File: config.mk
export PLATFORM = ihp-sg13g2
export DESIGN_NAME = memory_bus_dma
export DESIGN_NICKNAME = d
export VERILOG_FILES = /design/src/rtl/memory_bus_dma.sv
export SDC_FILE = /design/constraint.sdc
export NUM_CORES = 1
export LEC_CHECK = 0
export BUFFER_PORTS_ARGS = -buffer_cell sg13g2_buf_2
export CAP_MARGIN = 20
export CORE_MARGIN = 20
export CORE_UTILIZATION = 50
export DETAILED_ROUTE_END_ITERATION = 7
export PLACE_DENSITY = 0.72
export SETUP_SLACK_MARGIN = 0.2
export SLEW_MARGIN = 25
export SYNTH_ARGS = -nofsm -noshare
export SYNTH_HDL_FRONTEND = slang
export SYNTH_SLANG_ARGS = --single-unit
export TNS_END_PERCENT = 100
File: constraint.sdc
create_clock -name clk -period 3.4 [get_ports clk]
set_clock_uncertainty 0.1 [all_clocks]
set_input_delay 0.17 -clock clk [delete_from_list [all_inputs] [get_ports clk]]
set_output_delay 0.17 -clock clk [all_outputs]
set_load 0.005 [all_outputs]
File: src/rtl/memory_bus_dma.sv
// Block-copy bus initiator: moves COUNT words from src to dst over the shared CPU memory bus,
// one read/write pair per word, yielding the bus whenever the arbiter withdraws grant.
module memory_bus_dma #(
  parameter int unsigned READ_LATENCY = 1,
  parameter int unsigned COUNT_WIDTH  = 11
) (
  input  logic                   clk,
  input  logic                   reset,
  input  logic                   start,
  input  logic [15:0]            src_address,
  input  logic [15:0]            dst_address,
  input  logic [COUNT_WIDTH-1:0] count,
  output logic                   busy,
  output logic                   done,
  output logic                   bus_request,
  input  logic                   bus_grant,
  output logic [15:0]            address,
  output logic [31:0]            bus_data_out,
  input  logic [31:0]            bus_data_in,
  output logic [3:0]             write_mask,
  output logic                   bus_enable,
  output logic                   write_enable
);

  typedef enum logic [2:0] {
    StIdle,
    StReq,
    StRead,
    StWait,
    StWrite,
    StDone
  } state_e;

  localparam logic [2:0] WaitLast = 3'(READ_LATENCY - 1);

  state_e                 state_q, state_d;
  logic [15:0]            src_q, src_d;
  logic [15:0]            dst_q, dst_d;
  logic [15:0]            addr_q;
  logic [COUNT_WIDTH-1:0] rem_q, rem_d;
  logic [31:0]            buf_q, buf_d;
  logic [2:0]             wait_q, wait_d;

  // Byte-offset bits are dropped; transfers are always word aligned.
  logic unused_addr_bits;
  assign unused_addr_bits = ^{src_address[1:0], dst_address[1:0]};

  always_comb begin
    state_d      = state_q;
    src_d        = src_q;
    dst_d        = dst_q;
    rem_d        = rem_q;
    buf_d        = buf_q;
    wait_d       = wait_q;
    address      = addr_q;
    bus_data_out = '0;
    write_mask   = 4'b0000;
    bus_enable   = 1'b0;
    write_enable = 1'b0;

    unique case (state_q)
      StIdle: begin
        if (start) begin
          src_d  = {src_address[15:2], 2'b00};
          dst_d  = {dst_address[15:2], 2'b00};
          rem_d  = count;
          wait_d = '0;
          // A grant already present when starting lets the first read go out immediately.
          if (count == '0) begin
            state_d = StDone;
          end else if (bus_grant) begin
            state_d = StRead;
          end else begin
            state_d = StReq;
          end
        end
      end

      StReq: begin
        if (bus_grant) begin
          state_d = StRead;
        end
      end

      StRead: begin
        if (!bus_grant) begin
          state_d = StReq;
        end else begin
          address    = src_q;
          bus_enable = 1'b1;
          wait_d     = '0;
          state_d    = StWait;
        end
      end

      StWait: begin
        if (!bus_grant) begin
          state_d = StReq;
        end else begin
          address    = src_q;
          bus_enable = 1'b1;
          if (wait_q == WaitLast) begin
            buf_d   = bus_data_in;
            state_d = StWrite;
          end else begin
            wait_d = wait_q + 3'd1;
          end
        end
      end

      StWrite: begin
        if (!bus_grant) begin
          state_d = StReq;
        end else begin
          address      = dst_q;
          bus_data_out = buf_q;
          write_mask   = 4'b1111;
          bus_enable   = 1'b1;
          write_enable = 1'b1;
          src_d        = src_q + 16'd4;
          dst_d        = dst_q + 16'd4;
          rem_d        = rem_q - COUNT_WIDTH'(1);
          state_d      = (rem_q == COUNT_WIDTH'(1)) ? StDone : StRead;
        end
      end

      StDone: begin
        state_d = StIdle;
      end

      default: begin
        state_d = StIdle;
      end
    endcase
  end

  assign busy        = (state_q == StReq) || (state_q == StRead) ||
                       (state_q == StWait) || (state_q == StWrite);
  assign bus_request = busy;
  assign done        = (state_q == StDone);

  always_ff @(posedge clk) begin
    if (reset) begin
      state_q <= StIdle;
      src_q   <= '0;
      dst_q   <= '0;
      addr_q  <= '0;
      rem_q   <= '0;
      buf_q   <= '0;
      wait_q  <= '0;
    end else begin
      state_q <= state_d;
      src_q   <= src_d;
      dst_q   <= dst_d;
      addr_q  <= address;
      rem_q   <= rem_d;
      buf_q   <= buf_d;
      wait_q  <= wait_d;
    end
  end

endmodule

File: ihp-sg13g2_excerpts/config.mk
# Some lines of ihp-sg13g2/config.mk
# The design's config.mk overrides what is set with ?=.
export DONT_USE_CELLS += \
sg13g2_lgcp_1 \
sg13g2_sighold \
sg13g2_slgcp_1 \
sg13g2_dfrbp_2
export IO_PLACER_V ?= Metal2
export IO_PLACER_H ?= Metal3
export MIN_ROUTING_LAYER    ?= Metal2
export MAX_ROUTING_LAYER    ?= Metal5
File: ihp-sg13g2_excerpts/tech.lef
# Some lines of ihp-sg13g2/lef/sg13g2_tech.lef
LAYER Metal2
  TYPE ROUTING ;
  DIRECTION VERTICAL ;
  PITCH 0.48 ;
  WIDTH 0.20 ;
END Metal2
LAYER Metal3
  TYPE ROUTING ;
  DIRECTION HORIZONTAL ;
  PITCH 0.42 ;
  WIDTH 0.20 ;
END Metal3
LAYER Metal4
  TYPE ROUTING ;
  DIRECTION VERTICAL ;
  PITCH 0.48 ;
  WIDTH 0.20 ;
END Metal4
LAYER Metal5
  TYPE ROUTING ;
  DIRECTION HORIZONTAL ;
  PITCH 0.42 ;
  WIDTH 0.20 ;
END Metal5
# Some lines of ihp-sg13g2/lef/sg13g2_stdcell.lef
SITE CoreSite
  CLASS CORE ;
  SIZE 0.48 BY 3.78 ;
END CoreSite
File: ihp-sg13g2_excerpts/setRC.tcl
# Some lines of ihp-sg13g2/setRC.tcl
# kohm/um and pF/um, for estimates until the routed wires are extracted.
set_layer_rc -layer Metal2 -resistance 2.53519E-03 -capacitance 1.69121E-04
set_layer_rc -layer Metal3 -resistance 1.54329E-03 -capacitance 1.82832E-04
set_layer_rc -layer Metal4 -resistance 6.31424E-04 -capacitance 1.66454E-04
set_layer_rc -layer Metal5 -resistance 6.84051E-04 -capacitance 8.57431E-05
set_wire_rc -signal -resistance 2.07259E-03 -capacitance 1.73072E-04
set_wire_rc -clock -resistance 2.48603E-03 -capacitance 1.44812E-04
File: ihp-sg13g2_excerpts/cells.lib
/* Excerpt of the cell library that the flow read, with its values unchanged. It holds, for a
   selection of cell families, the type with the most total area after synthesis of the first run.
   It also covers part of the worst setup path after synthesis of the first run. Some of that path's
   arcs have their delay table, with only the index points near the path's slews and loads. Where
   several tables fit an arc's edges, the slowest sets its delay; tables that set no delay on this
   path are left out. The other tables are samples, cut to their first index points. Everything else
   is left out. */
/* ihp-sg13g2/lib/sg13g2_stdcell_typ_1p20V_25C.lib */
library (sg13g2_stdcell_typ_1p20V_25C) {
  delay_model : table_lookup;
  capacitive_load_unit (1,pf);
  leakage_power_unit : "1pW";
  time_unit : "1ns";
  voltage_unit : "1V";
  nom_temperature : 25;
  nom_voltage : 1.2;
  operating_conditions (sg13g2_stdcell_typ_1p20V_25C) {
    process : 1;
    temperature : 25;
    voltage : 1.2;
  }
  lu_table_template (TIMING_DELAY_7x7ds1) {
    variable_1 : input_net_transition;
    variable_2 : total_output_net_capacitance;
  }
  power_lut_template (passive_POWER_7x1ds1) {
    variable_1 : input_transition_time;
  }
  cell (sg13g2_a21oi_1) {
    area : 9.072;
    cell_leakage_power : 114.477;
    pin (Y) {
      direction : "output";
      function : "!((A1*A2)+B1)";
    }
    pin (A1) {
      direction : "input";
      capacitance : 0.00301392;
    }
    pin (A2) {
      direction : "input";
      capacitance : 0.00304949;
    }
    pin (B1) {
      direction : "input";
      capacitance : 0.00287829;
    }
  }
  cell (sg13g2_a22oi_1) {
    area : 10.8486;
    pin (Y) {
      direction : "output";
      function : "!((A1*A2)+(B1*B2))";
      timing () {
        related_pin : "A2";
        timing_sense : negative_unate;
        timing_type : combinational;
        when : "(A1 * B1)";
        cell_rise (TIMING_DELAY_7x7ds1) {
          index_1 ("0.0186, 0.0966, 0.174");
          index_2 ("0.001, 0.0234, 0.039");
          values ( \
            "0.0613914, 0.19217, 0.281642", \
            "0.0914372, 0.225951, 0.315976", \
            "0.110246, 0.254308, 0.345001" \
          );
        }
      }
    }
    pin (A1) {
      direction : "input";
      capacitance : 0.00310361;
    }
    pin (A2) {
      direction : "input";
      capacitance : 0.00309569;
    }
    pin (B1) {
      direction : "input";
      capacitance : 0.00303787;
    }
    pin (B2) {
      direction : "input";
      capacitance : 0.00301539;
    }
  }
  cell (sg13g2_and2_1) {
    area : 9.072;
    cell_leakage_power : 137.61;
    pin (X) {
      direction : "output";
      function : "(A*B)";
    }
    pin (A) {
      direction : "input";
      capacitance : 0.00254256;
    }
    pin (B) {
      direction : "input";
      capacitance : 0.00253612;
    }
  }
  cell (sg13g2_buf_4) {
    area : 14.5152;
    pin (X) {
      direction : "output";
      function : "A";
      timing () {
        related_pin : "A";
        timing_sense : positive_unate;
        timing_type : combinational;
        cell_fall (TIMING_DELAY_7x7ds1) {
          index_1 ("0.0186, 0.0966");
          index_2 ("0.001, 0.0936");
          values ( \
            "0.0624446, 0.126646", \
            "0.0998451, 0.165055" \
          );
        }
      }
    }
    pin (A) {
      direction : "input";
      capacitance : 0.00370215;
    }
  }
  cell (sg13g2_dfrbpq_1) {
    area : 48.9888;
    cell_leakage_power : 510.516;
    pin (Q) {
      direction : "output";
      function : "IQ";
      timing () {
        related_pin : "CLK";
        timing_sense : non_unate;
        timing_type : rising_edge;
        cell_rise (TIMING_DELAY_7x7ds1) {
          index_1 ("0.0186, 0.0966, 0.174");
          index_2 ("0.001, 0.0234, 0.039");
          values ( \
            "0.156312, 0.221556, 0.264872", \
            "0.193883, 0.259702, 0.303134", \
            "0.219552, 0.28525, 0.328671" \
          );
        }
      }
    }
    pin (CLK) {
      direction : "input";
      capacitance : 0.00276968;
      internal_power () {
        rise_power (passive_POWER_7x1ds1) {
          index_1 ("0.0186, 0.0966, 0.174");
          values ( \
            "0.0110468, 0.0106605, 0.0106869" \
          );
        }
      }
    }
    pin (D) {
      direction : "input";
      capacitance : 0.00141962;
    }
    pin (RESET_B) {
      direction : "input";
      capacitance : 0.00508666;
    }
    ff (IQ,IQN) {
      clear : "RESET_B'";
      clocked_on : "CLK";
      next_state : "D";
    }
  }
  cell (sg13g2_mux2_1) {
    area : 18.144;
    pin (X) {
      direction : "output";
      function : "(!S*A0)+(S*A1)";
      timing () {
        related_pin : "S";
        timing_sense : negative_unate;
        timing_type : combinational;
        when : "(A0 * !A1)";
        cell_fall (TIMING_DELAY_7x7ds1) {
          index_1 ("0.0186, 0.0966, 0.174");
          index_2 ("0.001, 0.0234");
          values ( \
            "0.138607, 0.204684", \
            "0.171992, 0.237997", \
            "0.193266, 0.259153" \
          );
        }
      }
    }
    pin (A0) {
      direction : "input";
      capacitance : 0.00278055;
    }
    pin (A1) {
      direction : "input";
      capacitance : 0.00288461;
    }
    pin (S) {
      direction : "input";
      capacitance : 0.00505031;
    }
  }
  cell (sg13g2_nand2_1) {
    area : 7.2576;
    cell_leakage_power : 81.2456;
    pin (Y) {
      direction : "output";
      function : "!(A*B)";
    }
    pin (A) {
      direction : "input";
      capacitance : 0.00288593;
    }
    pin (B) {
      direction : "input";
      capacitance : 0.00297812;
    }
  }
  cell (sg13g2_o21ai_1) {
    area : 9.072;
    cell_leakage_power : 126.64;
    pin (Y) {
      direction : "output";
      function : "!((A1+A2)*B1)";
    }
    pin (A1) {
      direction : "input";
      capacitance : 0.00337155;
    }
    pin (A2) {
      direction : "input";
      capacitance : 0.0033406;
    }
    pin (B1) {
      direction : "input";
      capacitance : 0.00320963;
    }
  }
}
### Yosys cells after proc, flatten, opt, wreduce, memory -nomap -nowiden

Cells that the tools add are included.
Widths: inputs -> output; s select.

* $add $sub $neg: 4
* multipliers: 0
* divide/modulo/power cells: 0
* $lt $le $gt $ge: 0
* equality and inequality tests: 13
* shift-type cells: 0
* muxes and demuxes: 34
* bitwise logic cells: 0
* reduce and logical (&&, ||, !) cells: 14

Operators by type and width (number)
* $mux 16: 6
* $pmux 16 s2: 3
* $mux 32: 2
* $mux 3: 11
* $add 16x3->16 const B: 2
* $mux 11: 2
* $pmux 11 s2: 1
* $pmux 3 s5: 1
* $ne 2x2->1 const B: 6
* $eq 11x1->1 const B: 1
* $logic_not 11->1: 1
* $sub 11x1->11 const B: 1
* $pmux 3 s3: 1
* $reduce_and 3->1: 3
* $mux 4: 2
* $eq 3x2->1 const B: 2
* $eq 3x3->1 const B: 2
* $logic_not 3->1: 2
* $reduce_and 5->1: 1
* $mux 2: 2
* $add 3x1->3 const B: 1
* $eq 3x1->1 const B: 1
* $logic_or 1x1->1: 3
* $mux 1: 3
* other kinds (5): 5

* bits in registers: 97
* bits in latches: 0
* bits in writable memories: 0
* ROM bits: 0
* input bits: 79
* word-level logic and storage cells: 72
* memories: 0

### Logic depth before layout (Yosys ltp)

Gate-level depths: netlist of the first run.

* word-level depth: 4
* depth in mapped cells: 9
* gate-level depth less buffers: 6

### Worst setup path after synthesis of the first run

No wires, ideal clock.

* path type: flip-flop to flip-flop
* start: reg state_q[2]
* end: reg wait_q[2]
* library setup time: 0.126 ns
* arrival: 0.979 ns
* data required time: 3.174 ns
* setup slack: 2.195 ns
* stages on the path, launching flop included: 8
* path buffers: 2
* cells stage by stage: dfrbpq_1 -> buf_2 -> mux2_1 -> and2_1 -> buf_4 -> a22oi_1 -> mux2_1 -> a21oi_1

* cells in the longest elaborated chain, start to end: 3
* elaborated cells between the ends (all ways): 10

RTL lines
* from (decl): RTL line 36 `state_e state_q, state_d;`
* from (signal assigned): RTL line 144 `state_q <= StIdle;`
* from (signal assigned): RTL line 152 `state_q <= state_d;`
* $eq 3x2->1 / $logic_not 3->1 (equally long branches): RTL line 61 `unique case (state_q)`
* $ne 2x2->1 (no source line) / $reduce_bool 3->1 (equally long branches)
* $reduce_and 5->1 (no source line)
* to (signal assigned): RTL line 158 `wait_q <= wait_d;`
* to (decl): RTL line 42 `logic [2:0] wait_q, wait_d;`

Several ways; a longest one is shown, not always the timed one.
A chain may end at the register's enable or synchronous reset.

### Worst setup path after layout of the first run

* start: reg state_q[0]
* end: out bus_data_out[26]

* cells in the longest elaborated chain, start to end: 2

RTL lines
* $eq 3x3->1: RTL line 61
* $mux 32: RTL line 61
* to (decl): RTL line 18 `output logic [31:0] bus_data_out,`

Every way passes these cells.

### Use of the excerpt's cells after synthesis of the first run

Instances and area
* dfrbpq_1: number 93, area of all instances 4556.0 um2
* a21oi_1: number 93, area of all instances 843.7 um2
* nand2_1: number 116, area of all instances 841.9 um2
* and2_1: number 58, area of all instances 526.2 um2
* o21ai_1: number 54, area of all instances 489.9 um2
* a22oi_1: number 30, area of all instances 325.5 um2
* mux2_1: number 14, area of all instances 254.0 um2
* buf_4: number 17, area of all instances 246.8 um2
* types not in the excerpt (26): number 224, area of all instances 2139.2 um2
* all cells: number 699, area of all instances 10223.0 um2

### Worst setup path after synthesis of the first run, arc by arc

No wires, ideal clock.

* path type: flip-flop to flip-flop
* clock arrival at the launching flip-flop: 0.0000 ns

Arc by arc
* dfrbpq_1: arc CLK -> Q, edge in and out rise -> rise, slew at the input 0.0000 ns, load 0.0027 pF, arc delay 0.1522 ns, arrival at the output 0.1522 ns
* buf_2: arc A -> X, edge in and out rise -> rise, slew at the input 0.0235 ns, load 0.0247 pF, arc delay 0.0948 ns, arrival at the output 0.2470 ns
* mux2_1: arc S -> X, edge in and out rise -> fall, slew at the input 0.0613 ns, load 0.0053 pF, arc delay 0.1697 ns, arrival at the output 0.4167 ns
* and2_1: arc B -> X, edge in and out fall -> fall, slew at the input 0.0424 ns, load 0.0036 pF, arc delay 0.0789 ns, arrival at the output 0.4956 ns
* buf_4: arc A -> X, edge in and out fall -> fall, slew at the input 0.0234 ns, load 0.0277 pF, arc delay 0.0833 ns, arrival at the output 0.5788 ns
* a22oi_1: arc A2 -> Y, edge in and out fall -> rise, slew at the input 0.0360 ns, load 0.0137 pF, arc delay 0.1427 ns, arrival at the output 0.7216 ns
* mux2_1: arc S -> X, edge in and out rise -> fall, slew at the input 0.1550 ns, load 0.0030 pF, arc delay 0.1939 ns, arrival at the output 0.9155 ns
* a21oi_1: arc A2 -> Y, edge in and out fall -> rise, slew at the input 0.0363 ns, load 0.0014 pF, arc delay 0.0638 ns, arrival at the output 0.9792 ns

* arrival: 0.9792 ns
* data required time: 3.1738 ns
* setup slack: 2.1946 ns

==> key figures, run 1 <==
Status
  – Outcome: finished, violations left
  – Failing checks: max-fanout violations

Pwr
  – Seq pwr share: between 50% and 60%
  – Pleak: 501 nW
  – Power Dens Cells: 226 nW/um^2
  – VDD IR-drop max: 0.00465 V
  – Internal power: around 2.4 mW
  – Logic pwr share: 10.9%
  – Clock power share: a little over a third
  – Switching Share: a little under a fifth
  – Switching power: approximately 0.56 mW

STA
  – Worst-Margin Slew: roughly 350 ps
  – Period utilization: 64.8%
  – Fin crit period: 2200 ps
  – Final setup violation count: 0
  – Max-slew violation count: 0
  – TNS Setup: 0 ps
  – RSZ-0062 raised after global routing: no
  – Relative slew margins: 86.0%
  – Max-fanout violation count: 1
  – Hold Fails Final Rpt: 0
  – Fmax: ~450 MHz
  – Min Hold Slack: 27.2 ps

Placement
  – Placer Congestion: ~0.55
  – Dpl cell area: 11800 um^2
  – I/O Buffers: 131
  – Dpl hpwl: 17.1 mm

Logic synthesis
  – Library cells used by synthesis: 34
  – Dominant cells by area after synthesis: dfrbpq_1 (45%), a21oi_1 (8.3%), nand2_1 (8.2%), and2_1 (5.1%), o21ai_1 (4.8%)
  – Share of the synthesized area in the top cell type: 44.6%
  – Avg Inst Size Synth: 14.6 um^2
  – Synth Instances: roughly 700
  – Dominant synthesized flop cell: dfrbpq_1
  – Post-synth top area cell: dfrbpq_1
  – Synth warn: 1
  – Register area share after synthesis: 44.6%
  – Synth Register Bits: 93
  – Post-Syn Area: 10200 um^2

Layout
  – # diodes: 0
  – Share of cells above drive strength 1: between 15 and 20%
  – Fill count: 1036
  – Final Util: ~66%
  – # nets final: 1053
  – Final instance area: between 10000 and 15000 um^2
  – P&R area growth vs syn: 28.9%

Setup path
  – Crit path buffers/inverters: 6
  – Worst EP arrival: between 1500 and 2000 ps
  – FF-to-FF setup slack: 1400 ps
  – Cells along the critical path: nor2_2 > and2_1 > nand2_2 > inv_2 > buf_1 > buf_1 > buf_1 > buf_1 > and2_1 > buf_2
  – Critical setup path kind: reg2out
  – Slowest-stage cell, CP: dfrbpq_1
  – CP Launch Type: flip-flop
  – Worst setup EP type: output port
  – Cell family with most CP delay: buffers and inverters
  – Worst reg2reg path endpoint: src_q[13]
  – R2R depth: 10
  – Most used cell, CP: buf_1
  – FF-to-FF Start: state_q[0]
  – Worst path required time: 3130 ps
  – Critical path's largest stage delay: between 200 and 250 ps
  – CP max FO: 8

Die
  – Die area: approximately 33000 um^2
  – Core area: around 20000 um^2
  – Well tap count: 0
  – Initial Util: roughly 51%
  – Die height: approximately 180 um
  – Die span in x: 183 um
  – Row count: 37
  – I/O Pins: 136

Clock tree
  – CTS tree: built
  – Cts repair resizes: 0
  – CTS root buffer: buf_8
  – H-tree depth: 4
  – Clock Pin Slew Worst Setup and Hold Paths: 30 ps
  – Clock Latency Late Sink: 300 ps
  – Inserted Clock Buffers: 17
  – Hold_buf cts: 39
  – # Post-CTS Setup Buffers: 0
  – Max clock buf depth: 2
  – Clock tree sinks: 93

Hold path
  – Hold Crit Start: count[5]
  – Worst Hold Depth: 3
  – HP Class: in2reg
  – Worst Hold Path EP: rem_q[5]

Drt
  – # DRC: 0
  – Total Wirelength: 22.4 mm
  – Post-DRT Antenna Nets: 0
  – Initial DRC Count: 345
  – Pre-antenna DRT Iters: 4
  – Drt wl/cell: 23.0 um
  – Via count: 5501
  – Vias/cell: between 5 and 6

GRT
  – Vias in the first global route: approximately 5600
  – Initial antenna violation count: 0
  – GRT Total Usage: under 10%
  – First-pass GRT wire length: 35.7 mm
  – Largest net degree at the start of global routing: 17
  – Grt total ovfl: 0

Flow run
  – Max-cap violations: 0
[synth_stat cells, drive strengths merged (2+ instances only)]
| cell | number |
|---|---|
| nor3 | 21 |
| a221oi | 2 |
| buf | 74 |
| nand3 | 14 |
| dfrbpq | 93 |
| nor2b | 7 |
| and3 | 3 |
| and2 | 58 |
| or2 | 4 |
| a21o | 9 |
| and4 | 3 |
| nor2 | 27 |
| nor4 | 18 |
| nand2b | 19 |
| mux2 | 14 |
| a21oi | 94 |
| or4 | 4 |
| o21ai | 54 |
| a22oi | 30 |
| nand3b | 2 |
| nand4 | 8 |
| inv | 21 |
| nand2 | 117 |
[per-layer routing]
layer / global-route usage (%) / wire [um] / up-vias
Metal1: - / - / 2912
Metal5: 0 / 0 / -
Metal3: 13.8 / 9750 / 94
Metal2: 23.3 / 12300 / 2495
Metal4: 0.0807 / 427 / 0
[logic make-up after synthesis]
logic type	after synthesis	share of synthesized area, %
buffers and inverters	95	8.96
AND/OR/NAND/NOR	306	26.0
multiplexers	14	2.48
other	1	0.0710
AO/OA/AOI/OAI	189	17.8
XOR/XNOR	1	0.142
flip-flops	93	44.6
[state kept, by name, indices dropped and copies added, names as in the netlist]
register  cells
dst_q        14
src_q        14
state_q       3
addr_q       16
wait_q        3
buf_q        32
rem_q        11
[power by group through the flow]
stage	Sequential (mW)	Combinational, mW	Clock, mW
after floorplan	1.60	0.230	0
after CTS	1.61	0.319	1.06
final	1.61	0.324	1.04
after global routing	1.61	0.361	1.10
after global placement	1.62	0.283	0
after detailed placement	1.62	0.290	0
[stage by stage]
step | std cells | worst slack, ps | power [mW]
detailed placement | 916 | 1420 | 1.91
floorplan | 791 | 2190 | 1.83
global route | 975 | 997 | 3.07
global placement | 916 | 1470 | 1.90
CTS | 975 | 1210 | 2.98
finish | 975 | 1200 | 2.97
[worst register-to-register path, stage by stage (launching register included)]
cell      delay, ps
dfrbpq_1        230
nor2_2          170
and2_1          160
buf_1           170
buf_1           210
buf_1           180
buf_1           220
buf_1           170
o21ai_1          70
a21o_1          130
a21oi_1          60
[cell usage in the layout (no fill, tap or decap), drive strengths merged, types with 7 or more instances in the layout]
cell	instances
buf	216
tiehi	93
mux2	14
inv	24
a22oi	30
nor4	18
a21o	9
nand4	8
nor2b	7
nor3	21
nor2	27
nand2b	19
and2	58
a21oi	94
o21ai	54
dfrbpq	93
nand3	14
nand2	117
dlygate4sd3	39
[worst max path at each step]
stage | startpoint | to | cells past startpoint
finish | state_q[0] | bus_data_out[26] | 10
global route | state_q[0] | bus_data_out[27] | 10
detailed placement | state_q[0] | src_q[13] | 10
global placement | state_q[0] | src_q[13] | 10
CTS | state_q[0] | bus_data_out[26] | 10
floorplan | state_q[2] | wait_q[2] | 7
[layout make-up]
cell class                 instances  area, um^2  share of cell area, %
multi-input combinational        510        4740                   36.0
sequential                        93        4560                   34.6
timing repair buffer             238        2320                   17.6
clock buffer                      17         749                   5.69
tie                               93         675                   5.12
inverter                          21         116                  0.881
clock inverter                     3        16.3                  0.124
Note: power is estimated with default switching activity, not from simulation.
==> inputs of run 2 (changes only) <==
==> constraint.sdc (replaced) <==
create_clock -name clk -period 2.2 [get_ports clk]
set_clock_uncertainty 0.1 [all_clocks]
set_input_delay 0.11 -clock clk [delete_from_list [all_inputs] [get_ports clk]]
set_output_delay 0.11 -clock clk [all_outputs]
set_load 0.005 [all_outputs]
==> run 2 against run 1 <==
Compared with the run above:
- the run still ends with max-fanout violations unresolved
- core utilization rose by 0.76 points
- cell area grew 1.2%
- count of clock-buffer cells in the layout unchanged
- critical path depth fell by 2
- sequential power up 55%
- sequential cell count did not move
- hold slack got worse by 13 ps
- wire length grew 3.0%
==> key figures, run 2 (synthesis results as in run 1) <==
STA
  – Min Hold Slack: 14.4 ps (was 27.2 ps)
  – Fin crit period: between 1500 and 2000 ps
  – Max-fanout violation count: 1 (unchanged)
  – Hold Fails Final Rpt: 0 (unchanged)
  – Relative slew margins: 85.4% (was 86.0%)
  – TNS Setup: 0 ps (unchanged)
  – Worst-Margin Slew: 366 ps (was 352 ps)
  – Fmax: 550 MHz
  – Max-slew violation count: 0 (unchanged)
  – RSZ-0062 raised after global routing: no (unchanged)
  – Final setup violation count: 0 (unchanged)
  – Period utilization: between 80 and 90%

Placement
  – Placed cell count: 918 (was 916)
  – I/O Buffers: 131 (unchanged)
  – Dpl hpwl: 17.8 mm (was 17.1 mm)
  – Placer Congestion: 0.553 (was 0.549)

Layout
  – Share of cells above drive strength 1: 16.6% (was 16.0%)
  – P&R area growth vs syn: 30.4% (was 28.9%)
  – Most frequent cells in the layout: buf_2 (137), nand2_1 (116), a21oi_1 (93), dfrbpq_1 (93), tiehi (93) (was buf_2 (131), nand2_1 (116), a21oi_1 (93), dfrbpq_1 (93), tiehi (93))
  – Top reg by flops: buf_q (unchanged)
  – Fill count: 1030 (was 1036)
  – Number of flip-flops in the largest register: 32 (unchanged)
  – Biggest regs: buf_q (32), addr_q (16) (unchanged)
  – Final Util: 66.8% (was 66.1%)
  – # nets final: 1065 (was 1053)
  – # diodes: 0 (unchanged)
  – Commonest non-fill, non-tap cell in the layout: buf_2 (unchanged)
  – Final std cells w/o fill: 987 (was 975)

Die
  – Die height: 183 um (unchanged)
  – Die span in x: 183 um (unchanged)
  – Well tap count: 0 (unchanged)
  – I/O Pins: 136 (unchanged)
  – Row count: 37 (unchanged)
  – Core area: 19900 um^2 (unchanged)
  – Initial Util: 51.3% (unchanged)
  – Die area: 33500 um^2 (unchanged)

Clock tree
  – Clock Latency Late Sink: 300 ps (about the same)
  – Clock Pin Slew Worst Setup and Hold Paths: 30 ps (about the same)
  – Inserted Clock Buffers: 17 (unchanged)
  – CTS tree: built (unchanged)
  – Max clock buf depth: 2 (unchanged)
  – CTS root buffer: buf_8 (unchanged)
  – Clock tree sinks: 93 (unchanged)
  – H-tree depth: 4 (unchanged)

Drt
  – Total Wirelength: 23.1 mm (was 22.4 mm)
  – Post-DRT Antenna Nets: 0 (unchanged)
  – Metal2 WL: 12.4 mm (was 12.3 mm)
  – Drt wl/cell: 23.4 um (was 23.0 um)
  – Initial DRC Count: 288 (was 345)
  – Pre-antenna DRT Iters: 4 (unchanged)
  – Metal4 wire length: 823 um (was 427 um)
  – Metal3 WL: 9.86 mm (was 9.75 mm)
  – # DRC: 0 (unchanged)
  – Vias/cell: 5.71 (was 5.64)
  – Via count: 5636 (was 5501)

Pwr
  – Power Dens Cells: 347 nW/um^2 (was 226 nW/um^2)
  – Total power: 4.62 mW (was 2.97 mW)
  – Pleak: 493 nW (was 501 nW)
  – VDD IR-drop max: 0.00918 V (was 0.00465 V)

Status
  – Failing checks: max-fanout violations (unchanged)
  – Outcome: finished, violations left (unchanged)

Setup path
  – CP max FO: 8 (unchanged)
  – Crit path buffers/inverters: 4 (was 6)
  – Cell family with most CP delay: simple AND/OR/NAND/NOR gates (was buffers and inverters)
  – Most used cell, CP: buf_2 (was buf_1)
  – FF-to-FF setup slack: 440 ps (was 1400 ps)
  – Worst EP arrival: 1610 ps (was 1930 ps)
  – Worst reg2reg path endpoint: src_q[3] (was src_q[13])
  – Critical path's largest stage delay: 240 ps (was 230 ps)
  – Slowest-stage cell, CP: dfrbpq_1 (unchanged)
  – Cells along the critical path: nor2_2 > and2_2 > nand2_2 > inv_2 > buf_2 > buf_1 > and2_1 > buf_2 (was nor2_2 > and2_1 > nand2_2 > inv_2 > buf_1 > buf_1 > buf_1 > buf_1 > and2_1 > buf_2)
  – FF-to-FF Start: state_q[0] (unchanged)
  – Critical setup path kind: reg2out (unchanged)
  – Worst setup EP type: output port (unchanged)
  – R2R depth: 8 (was 10)
  – CP Launch Type: flip-flop (unchanged)
  – Worst path required time: 1990 ps (was 3130 ps)

GRT
  – GRT Total Usage: 9.32% (was 9.02%)
  – Largest net degree at the start of global routing: 17 (unchanged)
  – First-pass GRT wire length: 36.6 mm (was 35.7 mm)
  – Grt total ovfl: 0 (unchanged)
  – Vias in the first global route: 5692 (was 5592)
  – Initial antenna violation count: 0 (unchanged)

Hold path
  – Worst Hold Depth: 4 (was 3)
  – Hold Crit Start: src_address[15] (was count[5])
  – Worst Hold Path EP: src_q[15] (was rem_q[5])
  – HP Class: in2reg (unchanged)

Flow run
  – Max-cap violations: 0 (unchanged)
[run 2: changes by cell type in the layout (fill, tap and decap cells not counted)]
| cell | previous run | this run |
|---|---|---|
| buf_4 | 0 | 1 |
| dlygate4sd3_1 | 39 | 44 |
| buf_2 | 131 | 137 |
| and2_1 | 58 | 57 |
| and2_2 | 0 | 1 |
[run 2: how the worst max path moves through the flow]
stage	start	end	slack, ps	depth (start not counted)
floorplan	state_q[2]	wait_q[2]	990	7
global placement	state_q[0]	src_q[10]	450	8
detailed placement	state_q[0]	src_q[3]	420	8
CTS	state_q[0]	address[11]	220	8
global route	state_q[0]	bus_data_out[27]	220	8
finish	state_q[0]	bus_data_out[27]	380	8
[run 2: worst reg2reg max path, stage by stage, from the launching register on]
cell and delay [ps]:
dfrbpq_1 240, nor2_2 160, and2_2 180, buf_1 190, buf_1 210, buf_1 220, mux2_1 210, a22oi_1 80
nor2_1 50
[run 2: stage by stage]
| step | setup slack, ps | area [um^2] |
|---|---|---|
| after global routing | 216 | 13300 |
| after global placement | 455 | 11800 |
| after floorplan | 995 | 10900 |
| final | 381 | 13300 |
| after CTS | 215 | 13300 |
| after detailed placement | 419 | 11800 |
[run 2: timing repair]
| action | in CTS | in global routing |
|---|---|---|
| resized for setup | 0 | 3 |
| setup buffers | 0 | 5 |
| hold endpoints to repair | 45 | 0 |
| setup endpoints to repair | 0 | 29 |
| hold buffers | 44 | 0 |
[run 2: metal layers]
layer   up-vias  part of all wire [%]  track usage (%)
Metal1     2933                     -                -
Metal2     2506                    54             24.6
Metal3      193                    43             13.9
Metal4        4                   3.6           0.0134
Metal5        -                 0.026                0
[run 2: power breakdown]
group	internal, mW	switching (mW)	total [mW]
Sequential	2.42	0.0709	2.49
Combinational	0.236	0.284	0.520
Clock	1.09	0.519	1.61
Total	3.74	0.874	4.62
[run 2: cell type report]
class                           instances  area, um^2  area share [%]
Sequential cell                        93        4560            34.2
Inverter                               21         116           0.871
Clock buffer                           17         749            5.62
Multi-Input combinational cell        510        4750            35.6
Tie cell                               93         675            5.06
Clock inverter                          3        16.3           0.123
Timing Repair Buffer                  250        2470            18.5
==> inputs of run 3 (changes only) <==
==> constraint.sdc (replaced) <==
create_clock -name clk -period 1.7 [get_ports clk]
set_clock_uncertainty 0.1 [all_clocks]
set_input_delay 0.085 -clock clk [delete_from_list [all_inputs] [get_ports clk]]
set_output_delay 0.085 -clock clk [all_outputs]
set_load 0.005 [all_outputs]
==> run 3 against run 2 <==
Compared with the run above:
- the run still ends with max-fanout violations unresolved
- critical endpoint is now address[3]
- global-route usage increased by 0.16 points
- via count increased by 4.1%
- register-to-register slack got worse by 180 ps
- wire length increased by 4.4%
- core utilization increased by 4.9 points
==> key figures, run 3 (synthesis results as in run 1) <==
Status
  – Outcome: finished, violations left (unchanged)
  – Failing checks: max-fanout violations (unchanged)

Setup path
  – CP max FO: 7 (was 8)
  – Worst path required time: 1510 ps (was 1990 ps)
  – Critical path's largest stage delay: 200 ps (was 240 ps)
  – FF-to-FF Start: state_q[0] (unchanged)
  – CP Launch Point: state_q[0] (unchanged)
  – Worst setup EP type: output port (unchanged)
  – Cells along the critical path: nor2_2 > and2_2 > buf_8 > buf_16 > a22oi_1 > nand2b_2 > nand2_2 > buf_2 (was nor2_2 > and2_2 > nand2_2 > inv_2 > buf_2 > buf_1 > and2_1 > buf_2)
  – FF-to-FF setup slack: 260 ps (was 440 ps)
  – Worst EP arrival: 1260 ps (was 1610 ps)
  – Slowest-stage cell, CP: dfrbpq_2 (was dfrbpq_1)
  – CP Launch Type: flip-flop (unchanged)
  – Critical setup path kind: reg2out (unchanged)

STA
  – Period utilization: 84.8%
  – Fmax: 694 MHz
  – RSZ-0062 raised after global routing: yes (was no)
  – Relative slew margins: 89.1% (was 85.4%)
  – Max-slew violation count: 0 (unchanged)
  – Worst-Margin Slew: 273 ps (was 366 ps)
  – Max-fanout violation count: 1 (unchanged)
  – Hold Fails Final Rpt: 0 (unchanged)
  – Fin crit period: 1440 ps
  – Worst setup margin: 258 ps (was 381 ps)
  – Final setup violation count: 0 (unchanged)
  – TNS Setup: 0 ps (unchanged)

Placement
  – Placer Congestion: 0.551 (was 0.553)
  – Dpl cell area: 12000 um^2 (was 11800 um^2)
  – I/O Buffers: 131 (unchanged)
  – Pre-CTS WS: 202 ps (was 419 ps)
  – Dpl hpwl: 17.7 mm (was 17.8 mm)

Layout
  – Share of cells above drive strength 1: 20.6% (was 16.6%)
  – Multi-input logic area: 4840 um^2 (was 4750 um^2)
  – Final instance area: 14300 um^2 (was 13300 um^2)
  – Biggest regs: buf_q (32), addr_q (16) (unchanged)
  – Sequential Area: 4560 um^2 (about the same)
  – Commonest non-fill, non-tap cell in the layout: buf_2 (unchanged)
  – Fill count: 975 (was 1030)
  – Most frequent cells in the layout: buf_2 (147), nand2_1 (97), a21oi_1 (93), tiehi (93), dfrbpq_1 (90) (was buf_2 (137), nand2_1 (116), a21oi_1 (93), dfrbpq_1 (93), tiehi (93))
  – P&R area growth vs syn: 39.9% (was 30.4%)
  – # diodes: 0 (unchanged)
  – Number of flip-flops in the largest register: 32 (unchanged)
  – Top reg by flops: buf_q (unchanged)
  – # nets final: 1125 (was 1065)

Clock tree
  – CTS tree: built (unchanged)
  – Clock Latency Late Sink: 290 ps (was 300 ps)
  – Max clock buf depth: 2 (unchanged)
  – CTS root buffer: buf_8 (unchanged)
  – Clock Pin Slew Worst Setup and Hold Paths: 30 ps (about the same)
  – Inserted Clock Buffers: 17 (unchanged)
  – Clock tree sinks: 93 (unchanged)
  – H-tree depth: 4 (unchanged)

Drt
  – Vias/cell: 5.60 (was 5.71)
  – Via count: 5867 (was 5636)
  – # DRC: 0 (unchanged)
  – Drt wl/cell: 23.0 um (was 23.4 um)
  – Total Wirelength: 24.1 mm (was 23.1 mm)
  – Pre-antenna DRT Iters: 5 (was 4)
  – Post-DRT Antenna Nets: 0 (unchanged)
  – Initial DRC Count: 365 (was 288)

Die
  – Core area: 19900 um^2 (unchanged)
  – Die area: 33500 um^2 (unchanged)
  – Initial Util: 51.3% (unchanged)
  – Well tap count: 0 (unchanged)
  – Die height: 183 um (unchanged)
  – I/O Pins: 136 (unchanged)
  – Row count: 37 (unchanged)
  – Die span in x: 183 um (unchanged)

Flow run
  – Max-cap violations: 0 (unchanged)

Hold path
  – Hold Crit Start: src_address[5] (was src_address[15])
  – HP Class: in2reg (unchanged)

Pwr
  – Power Dens Cells: 424 nW/um^2 (was 347 nW/um^2)
  – VDD IR-drop max: 0.00833 V (was 0.00918 V)
  – Pleak: 453 nW (was 493 nW)

GRT
  – Largest net degree at the start of global routing: 17 (unchanged)
  – Initial antenna violation count: 0 (unchanged)
  – Vias in the first global route: 5796 (was 5692)
  – Grt total ovfl: 0 (unchanged)
  – GRT Total Usage: 9.48% (was 9.32%)
  – First-pass GRT wire length: 37.2 mm (was 36.6 mm)
-- run 3: changes by cell type in the layout (fill, tap and decap cells not counted), moves of 10 or more --
| cell | previous run | this run |
|---|---|---|
| dlygate4sd3_1 | 44 | 62 |
| buf_1 | 68 | 86 |
| nand2_2 | 1 | 20 |
| nand2_1 | 116 | 97 |
| buf_2 | 137 | 147 |
| buf_8 | 1 | 11 |
-- run 3: repair_timing --
action	in CTS	in global routing
gates cloned	0	0
setup buffers	7	26
endpoints found under the setup margin	52	77
hold buffers	62	0
pin swaps	3	11
resized for setup	15	41
endpoints found under the hold margin	62	0
-- run 3: critical path, delay by kind of cell, from the launching register on --
family | cells | cell delay (ps)
AO/OA/AOI/OAI | 1 | 80
AND/OR/NAND/NOR | 4 | 420
flip-flops | 1 | 200
buffers and inverters | 3 | 260
-- run 3: per-stage QoR --
stage | instances | total power [mW] | utilization [%] | hold slack (ps)
detailed placement | 932 | 3.84 | 60.0 | 162
global route | 1047 | 6.27 | 71.7 | 5.77
finish | 1047 | 6.07 | 71.7 | 8.99
floorplan | 791 | 3.65 | - | 90.8
global placement | 932 | 3.82 | 60.0 | 156
CTS | 1021 | 6.04 | 69.5 | 0.498
-- run 3: layout make-up --
class | instances | area share [%]
Multi-Input combinational cell | 510 | 33.8
Sequential cell | 93 | 31.9
Timing Repair Buffer | 310 | 23.4
Clock buffer | 17 | 5.24
Tie cell | 93 | 4.72
Inverter | 21 | 0.850
Clock inverter | 3 | 0.114
-- run 3: power by group --
group / internal, mW / switching, mW
sequential: 3.13 / 0.0874
clock: 1.41 / 0.670
combinational: 0.376 / 0.393
-- run 3: worst paths after layout --
check / to / depth (start not counted)
hold / removal: src_q[5] / 4
setup reg to reg: src_q[13] / 10
hold reg to reg: buf_q[31] / 2
setup / recovery: address[3] / 8
-- run 3: layer usage --
layer	track usage, %	up-vias	wire length, um
Metal3	13.8	158	9920
Metal5	0	-	0
Metal2	25.3	2645	13400
Metal1	-	3064	-
Metal4	0.108	0	817
